<file path="src/rtl/y_sram_access_sched_pkg.sv">
// Shared encodings and defaults for the Y SRAM access scheduler.
package y_sram_access_sched_pkg;

  localparam int unsigned DEFAULT_TURNAROUND = 1;
  localparam int unsigned DEFAULT_MAX_HOLD   = 64;
  localparam int unsigned DEFAULT_HOLD_W     = 7;
  localparam int unsigned TURN_W             = 3;

  typedef enum logic [1:0] {
    IDLE   = 2'd0,
    CP_OWN = 2'd1,
    WP_OWN = 2'd2,
    TURN   = 2'd3
  } schedState_t;

  typedef enum logic {
    OWNER_CP = 1'b0,
    OWNER_WP = 1'b1
  } owner_t;

  // Winner among active requesters; on a tie the side that did not own last wins.
  function automatic owner_t pickOwner(input logic cpReq, input logic wpReq,
                                       input owner_t lastOwner);
    if (cpReq && wpReq) begin
      return (lastOwner == OWNER_CP) ? OWNER_WP : OWNER_CP;
    end else if (cpReq) begin
      return OWNER_CP;
    end else begin
      return OWNER_WP;
    end
  endfunction

endpackage

</file>
<file path="src/rtl/y_sram_access_sched.sv">
// Owns the Y SRAM port: arbitrates compute vs write-back requesters with a
// blocked-write turnaround gap between owners and an optional hold limit.
module y_sram_access_sched
  import y_sram_access_sched_pkg::*;
#(
  parameter int unsigned TURNAROUND = DEFAULT_TURNAROUND,
  parameter int unsigned MAX_HOLD   = DEFAULT_MAX_HOLD,
  parameter int unsigned HOLD_W     = DEFAULT_HOLD_W
) (
  input  logic clk,
  input  logic reset,
  input  logic in_cpReq,
  input  logic in_cpDone,
  input  logic in_wpReq,
  input  logic in_wpDone,
  output logic op_cpGrant,
  output logic op_wpGrant,
  output logic op_yComputeModuleEnable,
  output logic op_yWriteModuleEnable,
  output logic op_weBlock,
  output logic op_preempt
);

  localparam logic [TURN_W-1:0] TURN_LAST  = TURN_W'(TURNAROUND - 1);
  localparam logic [HOLD_W-1:0] HOLD_LAST  = HOLD_W'((MAX_HOLD == 0) ? 0 : MAX_HOLD - 1);
  localparam bit                HOLD_LIMIT = (MAX_HOLD != 0);

  schedState_t       state, stateNext;
  owner_t            lastOwner, lastOwnerNext;
  logic [HOLD_W-1:0] holdCnt, holdCntNext;
  logic [TURN_W-1:0] turnCnt, turnCntNext;
  logic              cpGrantNext, wpGrantNext, preemptNext;
  logic              arbitrate;
  logic              ownReq, ownDone, otherReq, forceRel;
  owner_t            winner;

  always_ff @(posedge clk or negedge reset) begin
    if (!reset) begin
      state      <= IDLE;
      lastOwner  <= OWNER_WP;
      holdCnt    <= '0;
      turnCnt    <= '0;
      op_cpGrant <= 1'b0;
      op_wpGrant <= 1'b0;
      op_weBlock <= 1'b1;
      op_preempt <= 1'b0;
    end else begin
      state      <= stateNext;
      lastOwner  <= lastOwnerNext;
      holdCnt    <= holdCntNext;
      turnCnt    <= turnCntNext;
      op_cpGrant <= cpGrantNext;
      op_wpGrant <= wpGrantNext;
      op_weBlock <= ~(cpGrantNext | wpGrantNext);
      op_preempt <= preemptNext;
    end
  end

  // Enables are the grant flops themselves, so they can never disagree.
  assign op_yComputeModuleEnable = op_cpGrant;
  assign op_yWriteModuleEnable   = op_wpGrant;

  always_comb begin
    stateNext     = state;
    lastOwnerNext = lastOwner;
    holdCntNext   = holdCnt;
    turnCntNext   = turnCnt;
    cpGrantNext   = 1'b0;
    wpGrantNext   = 1'b0;
    preemptNext   = 1'b0;
    arbitrate     = 1'b0;
    winner        = pickOwner(in_cpReq, in_wpReq, lastOwner);

    ownReq   = (state == WP_OWN) ? in_wpReq  : in_cpReq;
    ownDone  = (state == WP_OWN) ? in_wpDone : in_cpDone;
    otherReq = (state == WP_OWN) ? in_cpReq  : in_wpReq;
    forceRel = HOLD_LIMIT && otherReq && (holdCnt == HOLD_LAST);

    case (state)
      IDLE: arbitrate = 1'b1;
      CP_OWN, WP_OWN: begin
        if (ownDone || !ownReq || forceRel) begin
          stateNext     = TURN;
          turnCntNext   = '0;
          lastOwnerNext = (state == WP_OWN) ? OWNER_WP : OWNER_CP;
          preemptNext   = forceRel && ownReq && !ownDone;
        end else begin
          cpGrantNext = (state == CP_OWN);
          wpGrantNext = (state == WP_OWN);
          holdCntNext = (holdCnt == '1) ? holdCnt : holdCnt + HOLD_W'(1);
        end
      end
      TURN: begin
        if (turnCnt == TURN_LAST) begin
          arbitrate = 1'b1;
        end else begin
          turnCntNext = turnCnt + TURN_W'(1);
        end
      end
      default: stateNext = IDLE;
    endcase

    // Shared grant decision for IDLE and the final turnaround cycle.
    if (arbitrate) begin
      if (in_cpReq || in_wpReq) begin
        holdCntNext = '0;
        if (winner == OWNER_CP) begin
          stateNext   = CP_OWN;
          cpGrantNext = 1'b1;
        end else begin
          stateNext   = WP_OWN;
          wpGrantNext = 1'b1;
        end
      end else begin
        stateNext = IDLE;
      end
    end
  end

endmodule

</file>
<file path="config.mk">
export PLATFORM = ihp-sg13g2
export DESIGN_NAME = y_sram_access_sched
export DESIGN_NICKNAME = d
export VERILOG_FILES = /design/src/rtl/y_sram_access_sched_pkg.sv /design/src/rtl/y_sram_access_sched.sv
export SDC_FILE = /design/constraint.sdc
export NUM_CORES = 1
export LEC_CHECK = 0
export BUFFER_PORTS_ARGS = -buffer_cell sg13g2_buf_1
export CAP_MARGIN = 20
export CORE_AREA = 24 24 87 90
export DETAILED_ROUTE_END_ITERATION = 7
export DIE_AREA = 0 0 111 114
export GPL_ROUTABILITY_DRIVEN = 0
export PLACE_DENSITY_LB_ADDON = 0.08
export SKIP_LAST_GASP = 1
export SLEW_MARGIN = 20
export SYNTH_ARGS = -nofsm -noshare
export SYNTH_HDL_FRONTEND = slang
export SYNTH_SLANG_ARGS = --single-unit
</file>
<file path="constraint.sdc">
create_clock -name clk -period 1.2 [get_ports clk]
set_input_delay 0.12 -clock clk [delete_from_list [all_inputs] [get_ports clk]]
set_output_delay 0.12 -clock clk [all_outputs]
set_load 0.1 [all_outputs]
</file>
==> flow_summary.ini, run 1 <==
[status]
status = finished clean

[sta]
period_needed_ns = 1.13
slew_headroom_pct = 82.8
layout_setup_ws_ns = 0.0709
setup_violations = 0
hold_violations = 0
skew_ns = 0.00986
report.final.slew_viol_count = 0
grt_setup_unrepaired = yes
worstMarginPinSlew_ns = 0.431
number_of_max_fanout_violations_in_the_final_report = 0
timing.fmax_mhz = 886
layout_worst_path_cycle_share_pct = 94.1

[die]
taps = 0
die_width_um = 111
ios = 12
floorplan.initialDensity_pct = 42.3
rows = 16
total_die_area_um2 = 12700
dieHeight_um = 114
core_area_um2 = 3800

[route]
drt-total-wl_um = 3020
metal4RoutedLength_um = 56
drt-wirelength-per-cell_um = 21.9
routed_via_density = 5.72
wl_metal2_um = 1490
drt_iter0_drc = 41
drc_markers = 0
metal3_routed_wirelength_um = 1470
detailroute.via_count = 789
firstDrtPassIters = 4
number_of_nets_with_antenna_violations_after_routing = 0

[final_layout]
area.sequential_um2 = 836
fin_nets = 143
post_route_cells_drive_above_1_share_pct = 13.8
final-instance-count-excl-fill = 138
multi_input_comb_area_um2 = 717
final_cell_area_excluding_filler_cells_um2 = 1910
antenna-diode-count = 0
flow.area_growth_from_synthesis_pct = 18.6
num-fill-cells = 228

[pwr]
share_comb_of_total_power_pct = 40.2
internal_power_mw = 1.30
p_switching_uw = 722
swShare_pct = 35.7
vdd_drop_max_mv = 3.72
cellPowerDensity_nw_per_um2 = 1060
seq_power_share_pct = 48.7
clkPwrFrac_pct = 11.1
totalPowerFinal_mw = 2.02
power.static_leakage_nw = 126

[synthesis]
synthDistinctLibCells = 26
synth.area.mux_share_pct = 1.24
synthesized_area_um2 = 1610
yosys-top-cells-area = dfrbpq_1, o21ai_1, nor2_1, nand2_1, nor3_1
mappedNetlistNets = 108
seq_cells_post_synth = 17
yosys_warnings = 1
post_synth_inst_count = 102
main_combinational_cell_family_by_area_after_synthesis = simple AND/OR/NAND/NOR gates
synthSimpleGateAreaFrac_pct = 26.9
synth_compound_area_share_pct = 14.1
synth.top_cell.area_share_pct = 51.8
post_synth.cell_area_avg_um2 = 15.8
synth.largest_area_cell = dfrbpq_1
synth-xor-area-share_pct = 1.80
synth-seq-area-share_pct = 51.8

[global_routing]
use_metal2_pct = 8.10
grt_use_metal3_pct = 5.97
grt_usage_pct = 3.45
wire_length_of_the_first_global_routing_pass_um = 4660
grt_antenna_before_repair = 0
top_usage_layer = Metal2
globalRoute.totalOverflow = 0
globalRoutemetal4Util_pct = 0
maximum_number_of_pins_on_one_net_before_global_route_repair = 9
grt_pass1_vias = 814

[worst_setup_path]
critical_path_required_ns = 1.28
worstReg2RegStart = state[1]$_DFFE_PN0P_
regToRegEndpoint = holdCnt[1]$_DFF_PN0_
endpoint_kind = flop
critPathArrivalTime_ns = 1.21
timing.reg2reg.worst_path_depth = 5
cpPeakStageDelay_ns = 0.24
path_cells = nor2b_2, mux2_2, a21oi_2, and4_1, nor3_1
cpMaxStageDelayCell = mux2_2
worstSetupStartpoint = state[1]$_DFFE_PN0P_
timing.critical_path.fanout_max = 8
ff2ff_setup_slack_ns = 0.07
crit_type = flop to flop
timing.critical_path.from_type = flop
worstSetupEndpoint = holdCnt[1]$_DFF_PN0_

[clock_tree]
cts.clk_slew.worst_paths_ns = 0.06
cts_tree = done
clock-root-buffer = buf_2
clk_latency_ns = 0.19
cts.path.max_buffers = 2
cts_made_buffers = 5
numClockSinks = 17
h-tree-depth = 2

[placed_design]
port-buffer-count = 11
detailed_place.area_um2 = 1730
placedCellCount = 119
place.detailed.hpwl_um = 2170
dp_slack_ns = 0.0242

[min_path]
hold_class = input port to asynchronous set/reset pin

[flow_run]
drv.max_cap_violation_count = 0
-- sequential cells by signal (all words and copies together), names as in the netlist --
register    count
holdCnt         7
lastOwner       1
op_cpGrant      1
op_preempt      1
op_weBlock      1
op_wpGrant      1
state           2
turnCnt         3
-- what timing repair did --
action	in CTS	in global routing
setup endpoints to repair	0	15
hold buffers	0	0
gates resized for setup	0	4
hold endpoints to repair	0	0
setup buffers	0	11
-- cells by family (layout without fill, tap and decap cells) --
family | Yosys count | after routing
simple gates | 48 | 48
compound gates | 23 | 23
flops | 17 | 17
mux | 1 | 1
buf+inv | 11 | 47
xor+xnor | 2 | 2
-- how the worst min path moves through the flow --
stage                         start  depth (start not counted)                    to
2_1_floorplan                 reset                          0  holdCnt[0]$_DFF_PN0_
3_3_place_gp   holdCnt[5]$_DFF_PN0_                          2  holdCnt[5]$_DFF_PN0_
3_5_place_dp   holdCnt[5]$_DFF_PN0_                          2  holdCnt[5]$_DFF_PN0_
4_1_cts                       reset                          1  holdCnt[4]$_DFF_PN0_
5_1_grt                       reset                          1  holdCnt[4]$_DFF_PN0_
6_report                      reset                          1  holdCnt[4]$_DFF_PN0_
-- cell usage in the layout, fill, tap and decap left out, drive strengths merged --
cell    count
nand3b      1
and3        2
a21oi       6
buf        36
or2         4
mux2        1
o21ai      11
xor2        1
a22oi       5
nand4       1
nor2       12
nor2b       6
inv        11
xnor2       1
a21o        1
dfrbpq     17
nor3        7
and4        2
nand2b      2
and2        2
nand2       9
-- through the flow --
stage | utilization [%] | TNS, ns | hold WS (ns)
after floorplan | - | 0 | 0.217
after global placement | 45.6 | 0 | 0.291
after detailed placement | 45.6 | 0 | 0.296
after CTS | 47.2 | 0 | 0.191
after global routing | 50.2 | -0.0940 | 0.188
final | 50.2 | 0 | 0.195
-- layout make-up --
class,count,area share [%]
multi-input combinational,74,37.5
clock buffer,5,2.38
sequential,17,43.8
inverter,8,2.28
clock inverter,3,0.856
timing repair buffer,31,13.1
-- power groups by stage --
stage          combinational (mW)  clock (mW)  sequential (mW)
6_report                    0.813       0.225            0.984
5_1_grt                     0.880       0.254            0.995
4_1_cts                     0.713       0.233            0.977
3_5_place_dp                0.713           0            0.990
3_3_place_gp                0.701           0            0.985
2_1_floorplan               0.453           0             1.09
-- metal layers --
metal	vias up	part of all wire, %
Metal5	-	0
Metal4	0	1.9
Metal3	13	49
Metal2	346	49
Metal1	430	-
-- critical path: cells and delay by family, from the launching register on --
| kind | cells | cell delay (ns) |
|---|---|---|
| AOI/OAI and AO/OA | 1 | 0.15 |
| and+or+nand+nor | 3 | 0.39 |
| muxes | 1 | 0.24 |
| DFF | 1 | 0.22 |
-- Yosys cell counts (all sizes together) --
master and n:
dfrbpq 17, nor2 12, o21ai 11, nand2 9, inv 8, nor3 7, a21oi 6, nor2b 6
a22oi 5, or2 4, buf 3, and2 2, and3 2, and4 2, nand2b 2, a21o 1
mux2 1, nand3b 1, nand4 1, xnor2 1, xor2 1
(Power assumes the default switching activity.)
==> run 2, diff against run 1 <==
- clock period: 1.2 -> 1.15 ns (I/O delays scaled with it)
==> run 2 against run 1 <==
Sequential cell count unchanged. Count of clock-buffer cells in the layout unchanged. Sequential power increased by 4%. Core utilization increased by 3.1 points. Sequential share of layout area decreased by 2.6 points. Die area unchanged. Register-to-register slack got worse by 0.02 ns. Global-route usage about the same. Non-clock buffer count increased by 12. Combinational power increased by 24%. Cell count increased by 8.7%. Critical path type unchanged. Critical endpoint is now op_wpGrant$_DFF_PN0_.
==> flow_summary.ini, run 2 (same netlist as run 1, synthesis figures left out) <==
[status]
status = finished clean

[placed_design]
place.detailed.hpwl_um = 2240
placedCellCount = 127
port-buffer-count = 11

[die]
dieHeight_um = 114
die_width_um = 111
taps = 0
ios = 12
rows = 16
total_die_area_um2 = 12700
core_area_um2 = 3800
floorplan.initialDensity_pct = 42.3

[final_layout]
antenna-diode-count = 0
leading_registers_by_flop_count = holdCnt (7), turnCnt (3), state (2)
final-instance-count-excl-fill = 150
area.sequential_um2 = 836
post_route_cells_drive_above_1_share_pct = 12.7
layout_common_cells = buf_1, dfrbpq_1, nor2_1, o21ai_1, inv_1
largest-register = holdCnt
post-route-util_pct = 53.3
fin_nets = 155
layout.cells.most_common = buf_1
multi_input_comb_area_um2 = 724
num-fill-cells = 229
flow.area_growth_from_synthesis_pct = 26.0
largest_register_ffs = 7

[clock_tree]
cts.clk_slew.worst_paths_ns = 0.06
cts.path.max_buffers = 2
h-tree-depth = 2
clock-root-buffer = buf_2
cts_tree = done
numClockSinks = 17
clk_latency_ns = 0.19
cts-hold-fix-buffers = 0
cts_made_buffers = 5

[worst_setup_path]
ff2ff_setup_slack_ns = 0.05
endpoint_kind = flop
cpMaxStageDelayCell = a22oi_1
timing.critical_path.max_delay_family = compound AO/OA/AOI/OAI gates
timing.reg2reg.worst_path_depth = 5
worstSetupEndpoint = op_wpGrant$_DFF_PN0_
worstSetupStartpoint = state[1]$_DFFE_PN0P_
timing.critical_path.fanout_max = 6
path_cells = nor2b_2, mux2_2, a22oi_1, a22oi_1, inv_1
cpPeakStageDelay_ns = 0.23
timing.critical_path.from_type = flop
critical_path_cell_count = 5
crit_type = flop to flop
critPathArrivalTime_ns = 1.17
critical_path_required_ns = 1.22
critical_path.most_common_cell = a22oi_1
worstReg2RegStart = state[1]$_DFFE_PN0P_
regToRegEndpoint = op_wpGrant$_DFF_PN0_
worstPathBufferInverterCount = 1

[sta]
hold_violations = 0
worstMarginPinSlew_ns = 0.426
report.final.slew_viol_count = 0
timing.hold.ws_ns = 0.188
setup_violations = 0
grt_setup_unrepaired = yes
slew_headroom_pct = 83.0
number_of_max_fanout_violations_in_the_final_report = 0
layout_worst_path_cycle_share_pct = 95.6
skew_ns = 0.00915
period_needed_ns = 1.10
timing.fmax_mhz = 910
fin_setup_tns_ns = 0

[global_routing]
wire_length_of_the_first_global_routing_pass_um = 4680
maximum_number_of_pins_on_one_net_before_global_route_repair = 9
globalRoute.totalOverflow = 0
grt_pass1_vias = 832
grt_antenna_before_repair = 0
grt_usage_pct = 3.42

[flow_run]
drv.max_cap_violation_count = 0

[route]
routed_via_density = 5.63
drt-wirelength-per-cell_um = 20.5
drt_iter0_drc = 53
drt-total-wl_um = 3070
number_of_nets_with_antenna_violations_after_routing = 0
drc_markers = 0
detailroute.via_count = 844
firstDrtPassIters = 4

[pwr]
cellPowerDensity_nw_per_um2 = 1110
vdd_drop_max_mv = 5.78
totalPowerFinal_mw = 2.26
power.static_leakage_nw = 118

[min_path]
hold_class = input port to asynchronous set/reset pin
==> run 2: report_power, final <==
part	switching, mW	total, mW	internal, mW
registers	0.0460	1.02	0.973
logic	0.601	1.01	0.406
clock network	0.137	0.231	0.0941
==> run 2: how the worst min path moves through the flow <==
stage | end
global route | state[1]$_DFFE_PN0P_
floorplan | holdCnt[0]$_DFF_PN0_
CTS | holdCnt[4]$_DFF_PN0_
detailed placement | holdCnt[5]$_DFF_PN0_
global placement | holdCnt[5]$_DFF_PN0_
finish | holdCnt[4]$_DFF_PN0_
==> run 2: area by class of cell <==
| cell class | instances | area share (%) |
|---|---|---|
| Sequential cell | 17 | 41.2 |
| Inverter | 8 | 2.15 |
| Clock buffer | 5 | 2.24 |
| Timing Repair Buffer | 43 | 17.9 |
| Multi-Input combinational cell | 74 | 35.7 |
| Clock inverter | 3 | 0.805 |
==> run 2: metal layers <==
| layer | wire, µm | up-vias | part of all wire [%] | GRT usage, % |
|---|---|---|---|---|
| Metal1 | - | 454 | - | - |
| Metal2 | 1470 | 374 | 48 | 7.64 |
| Metal3 | 1500 | 16 | 49 | 6.19 |
| Metal4 | 98 | 0 | 3.2 | 0 |
| Metal5 | 0 | - | 0 | 0 |
==> run 2: timing repair <==
action	4_1_cts	5_1_grt
gates resized for setup	0	8
setup buffers	0	15
hold endpoints to repair	0	0
endpoints found under the setup margin	0	15
==> run 2: per-stage QoR <==
stage | setup WS (ns) | cell area, µm²
finish | 0.0508 | 2030
global route | -0.0467 | 2030
CTS | 0.00589 | 1870
detailed placement | 0.0324 | 1810
global placement | 0.0411 | 1810
floorplan | 0.0690 | 1610
==> run 3, diff against run 2 <==
- clock period: 1.15 -> 1 ns (I/O delays scaled with it)
==> run 3 against run 2 <==
The run now ends with setup timing unresolved. Cell area is 5.4% higher. Power is 12% higher. Register-to-register slack worse by 0.13 ns. Cell count is 6.0% higher. Critical path depth is 1 higher. Sequential share of layout area is 2.1 points lower. Global-route usage is 0.31 points higher. Wire length is 0.88% lower. Clock power is 15% higher. Clock skew hardly changed. Via count is 1.7% higher. Core utilization is 2.9 points higher. Critical endpoint is now lastOwner$_DFFE_PN1P_. Largest cell class unchanged.
==> flow_summary.ini, run 3 (same netlist as run 1, synthesis figures left out) <==
[route]
metal3_routed_wirelength_um = 1470
drc_markers = 0
drt-total-wl_um = 3040
firstDrtPassIters = 4
routed_via_density = 5.40
metal4RoutedLength_um = 80
drt_iter0_drc = 37
number_of_nets_with_antenna_violations_after_routing = 0
detailroute.via_count = 858
wl_metal2_um = 1500
drt-wirelength-per-cell_um = 19.1

[pwr]
cellPowerDensity_nw_per_um2 = 1190
vdd_drop_max_mv = 6.50
power.static_leakage_nw = 112

[sta]
layout_setup_ws_ns = -0.0756
grt_setup_unrepaired = yes
timing.fmax_mhz = 930
report.final.slew_viol_count = 0
slew_headroom_pct = 91.3
skew_ns = 0.00948
period_needed_ns = 1.08
number_of_max_fanout_violations_in_the_final_report = 0
layout_worst_path_cycle_share_pct = 108
setup_violations = 13
hold_violations = 0
worstMarginPinSlew_ns = 0.218

[worst_setup_path]
endpoint_kind = flop
critPathArrivalTime_ns = 1.14
path_cells = nor2b_2, mux2_2, a22oi_1, buf_2, o21ai_1, a22oi_1
cpMaxStageDelayCell = mux2_2
worstPathBufferInverterCount = 1
timing.reg2reg.worst_path_depth = 6
critical_path.most_common_cell = a22oi_1
ff2ff_setup_slack_ns = -0.08
timing.critical_path.from_type = flop
worstReg2RegStart = state[1]$_DFFE_PN0P_
timing.critical_path.max_delay_family = compound AO/OA/AOI/OAI gates
critical_path_required_ns = 1.06
cpPeakStageDelay_ns = 0.23
crit_type = flop to flop
timing.critical_path.fanout_max = 6
regToRegEndpoint = lastOwner$_DFFE_PN1P_

[final_layout]
antenna-diode-count = 0
final-instance-count-excl-fill = 159
fin_nets = 164
layout_common_cells = buf_1, buf_2, dfrbpq_1, o21ai_1, inv_1
leading_registers_by_flop_count = holdCnt (7), turnCnt (3), state (2)
post_route_cells_drive_above_1_share_pct = 23.3
largest-register = holdCnt
flow.area_growth_from_synthesis_pct = 32.8
layout.cells.most_common = buf_1
post-route-util_pct = 56.2
largest_register_ffs = 7

[placed_design]
place.detailed.hpwl_um = 2150
port-buffer-count = 11
placedCellCount = 141

[clock_tree]
clock-root-buffer = buf_2
cts.path.max_buffers = 2
numClockSinks = 17
cts_tree = done
clk_latency_ns = 0.19
cts-hold-fix-buffers = 0
cts_made_buffers = 5
h-tree-depth = 2
cts.clk_slew.worst_paths_ns = 0.06

[die]
total_die_area_um2 = 12700
core_area_um2 = 3800
floorplan.initialDensity_pct = 42.3
ios = 12
rows = 16
die_width_um = 111
taps = 0
dieHeight_um = 114

[global_routing]
wire_length_of_the_first_global_routing_pass_um = 5000
grt_usage_pct = 3.73
grt_pass1_vias = 903
globalRoute.totalOverflow = 0
grt_antenna_before_repair = 0
maximum_number_of_pins_on_one_net_before_global_route_repair = 9

[flow_run]
drv.max_cap_violation_count = 0

[status]
failing_checks = setup timing
status = complete, but fails checks

[min_path]
hold_class = input port to asynchronous set/reset pin
## run 3: cell types whose count changed in the layout (fill, tap and decap cells not counted), moves of 2 or more
| cell | delta |
|---|---|
| buf_1 | -2 |
| nor2_1 | -4 |
| a21oi_1 | -2 |
| nor2_2 | +4 |
| a21oi_2 | +2 |
| buf_2 | +11 |
## run 3: how the worst max path moves through the flow
stage / cells past startpoint / end / slack, ns / start
6_report: 6 / lastOwner$_DFFE_PN1P_ / -0.08 / state[1]$_DFFE_PN0P_
5_1_grt: 6 / lastOwner$_DFFE_PN1P_ / -0.15 / holdCnt[3]$_DFF_PN0_
4_1_cts: 6 / lastOwner$_DFFE_PN1P_ / -0.04 / state[1]$_DFFE_PN0P_
3_5_place_dp: 5 / lastOwner$_DFFE_PN1P_ / -0.09 / state[1]$_DFFE_PN0P_
3_3_place_gp: 6 / holdCnt[4]$_DFF_PN0_ / -0.07 / holdCnt[2]$_DFF_PN0_
2_1_floorplan: 5 / lastOwner$_DFFE_PN1P_ / -0.04 / state[1]$_DFFE_PN0P_
## run 3: layer usage
layer	GRT usage (%)	share of wire (%)	up-vias
Metal1	-	-	471
Metal2	8.83	49	376
Metal3	6.39	48	11
Metal4	0	2.6	0
Metal5	0	0	-
## run 3: area by class of cell
class | instances | area (µm²)
fillers | 226 | 1670
clock inverters | 3 | 16.3
inverters | 8 | 43.5
clock buffers | 5 | 45.4
multi-input cells | 74 | 757
repair buffers | 52 | 439
flip-flops and latches | 17 | 836
## run 3: report_power, final
group	switching [mW]	total, mW	internal [mW]
Clock	0.156	0.265	0.108
Sequential	0.0498	1.17	1.12
Combinational	0.683	1.10	0.421
Total	0.889	2.54	1.65
## run 3: through the flow
| stage | cell area (µm²) | power [mW] | hold slack [ns] | setup TNS (ns) | setup WS [ns] |
|---|---|---|---|---|---|
| after floorplan | 1610 | 1.85 | 0.197 | -0.110 | -0.0379 |
| after global placement | 1910 | 2.13 | 0.293 | -0.403 | -0.0690 |
| after detailed placement | 1910 | 2.13 | 0.295 | -0.430 | -0.0901 |
| after CTS | 2050 | 2.46 | 0.241 | -0.217 | -0.0405 |
| after global routing | 2140 | 2.69 | 0.233 | -1.66 | -0.153 |
| final | 2140 | 2.54 | 0.244 | -0.546 | -0.0756 |
## run 3: what timing repair did
action                     in CTS  in global routing
setup buffers                   6                  4
resized for setup               7                 10
gates cloned                    0                  0
setup endpoints to repair      13                 16
pin swaps                      12                 13
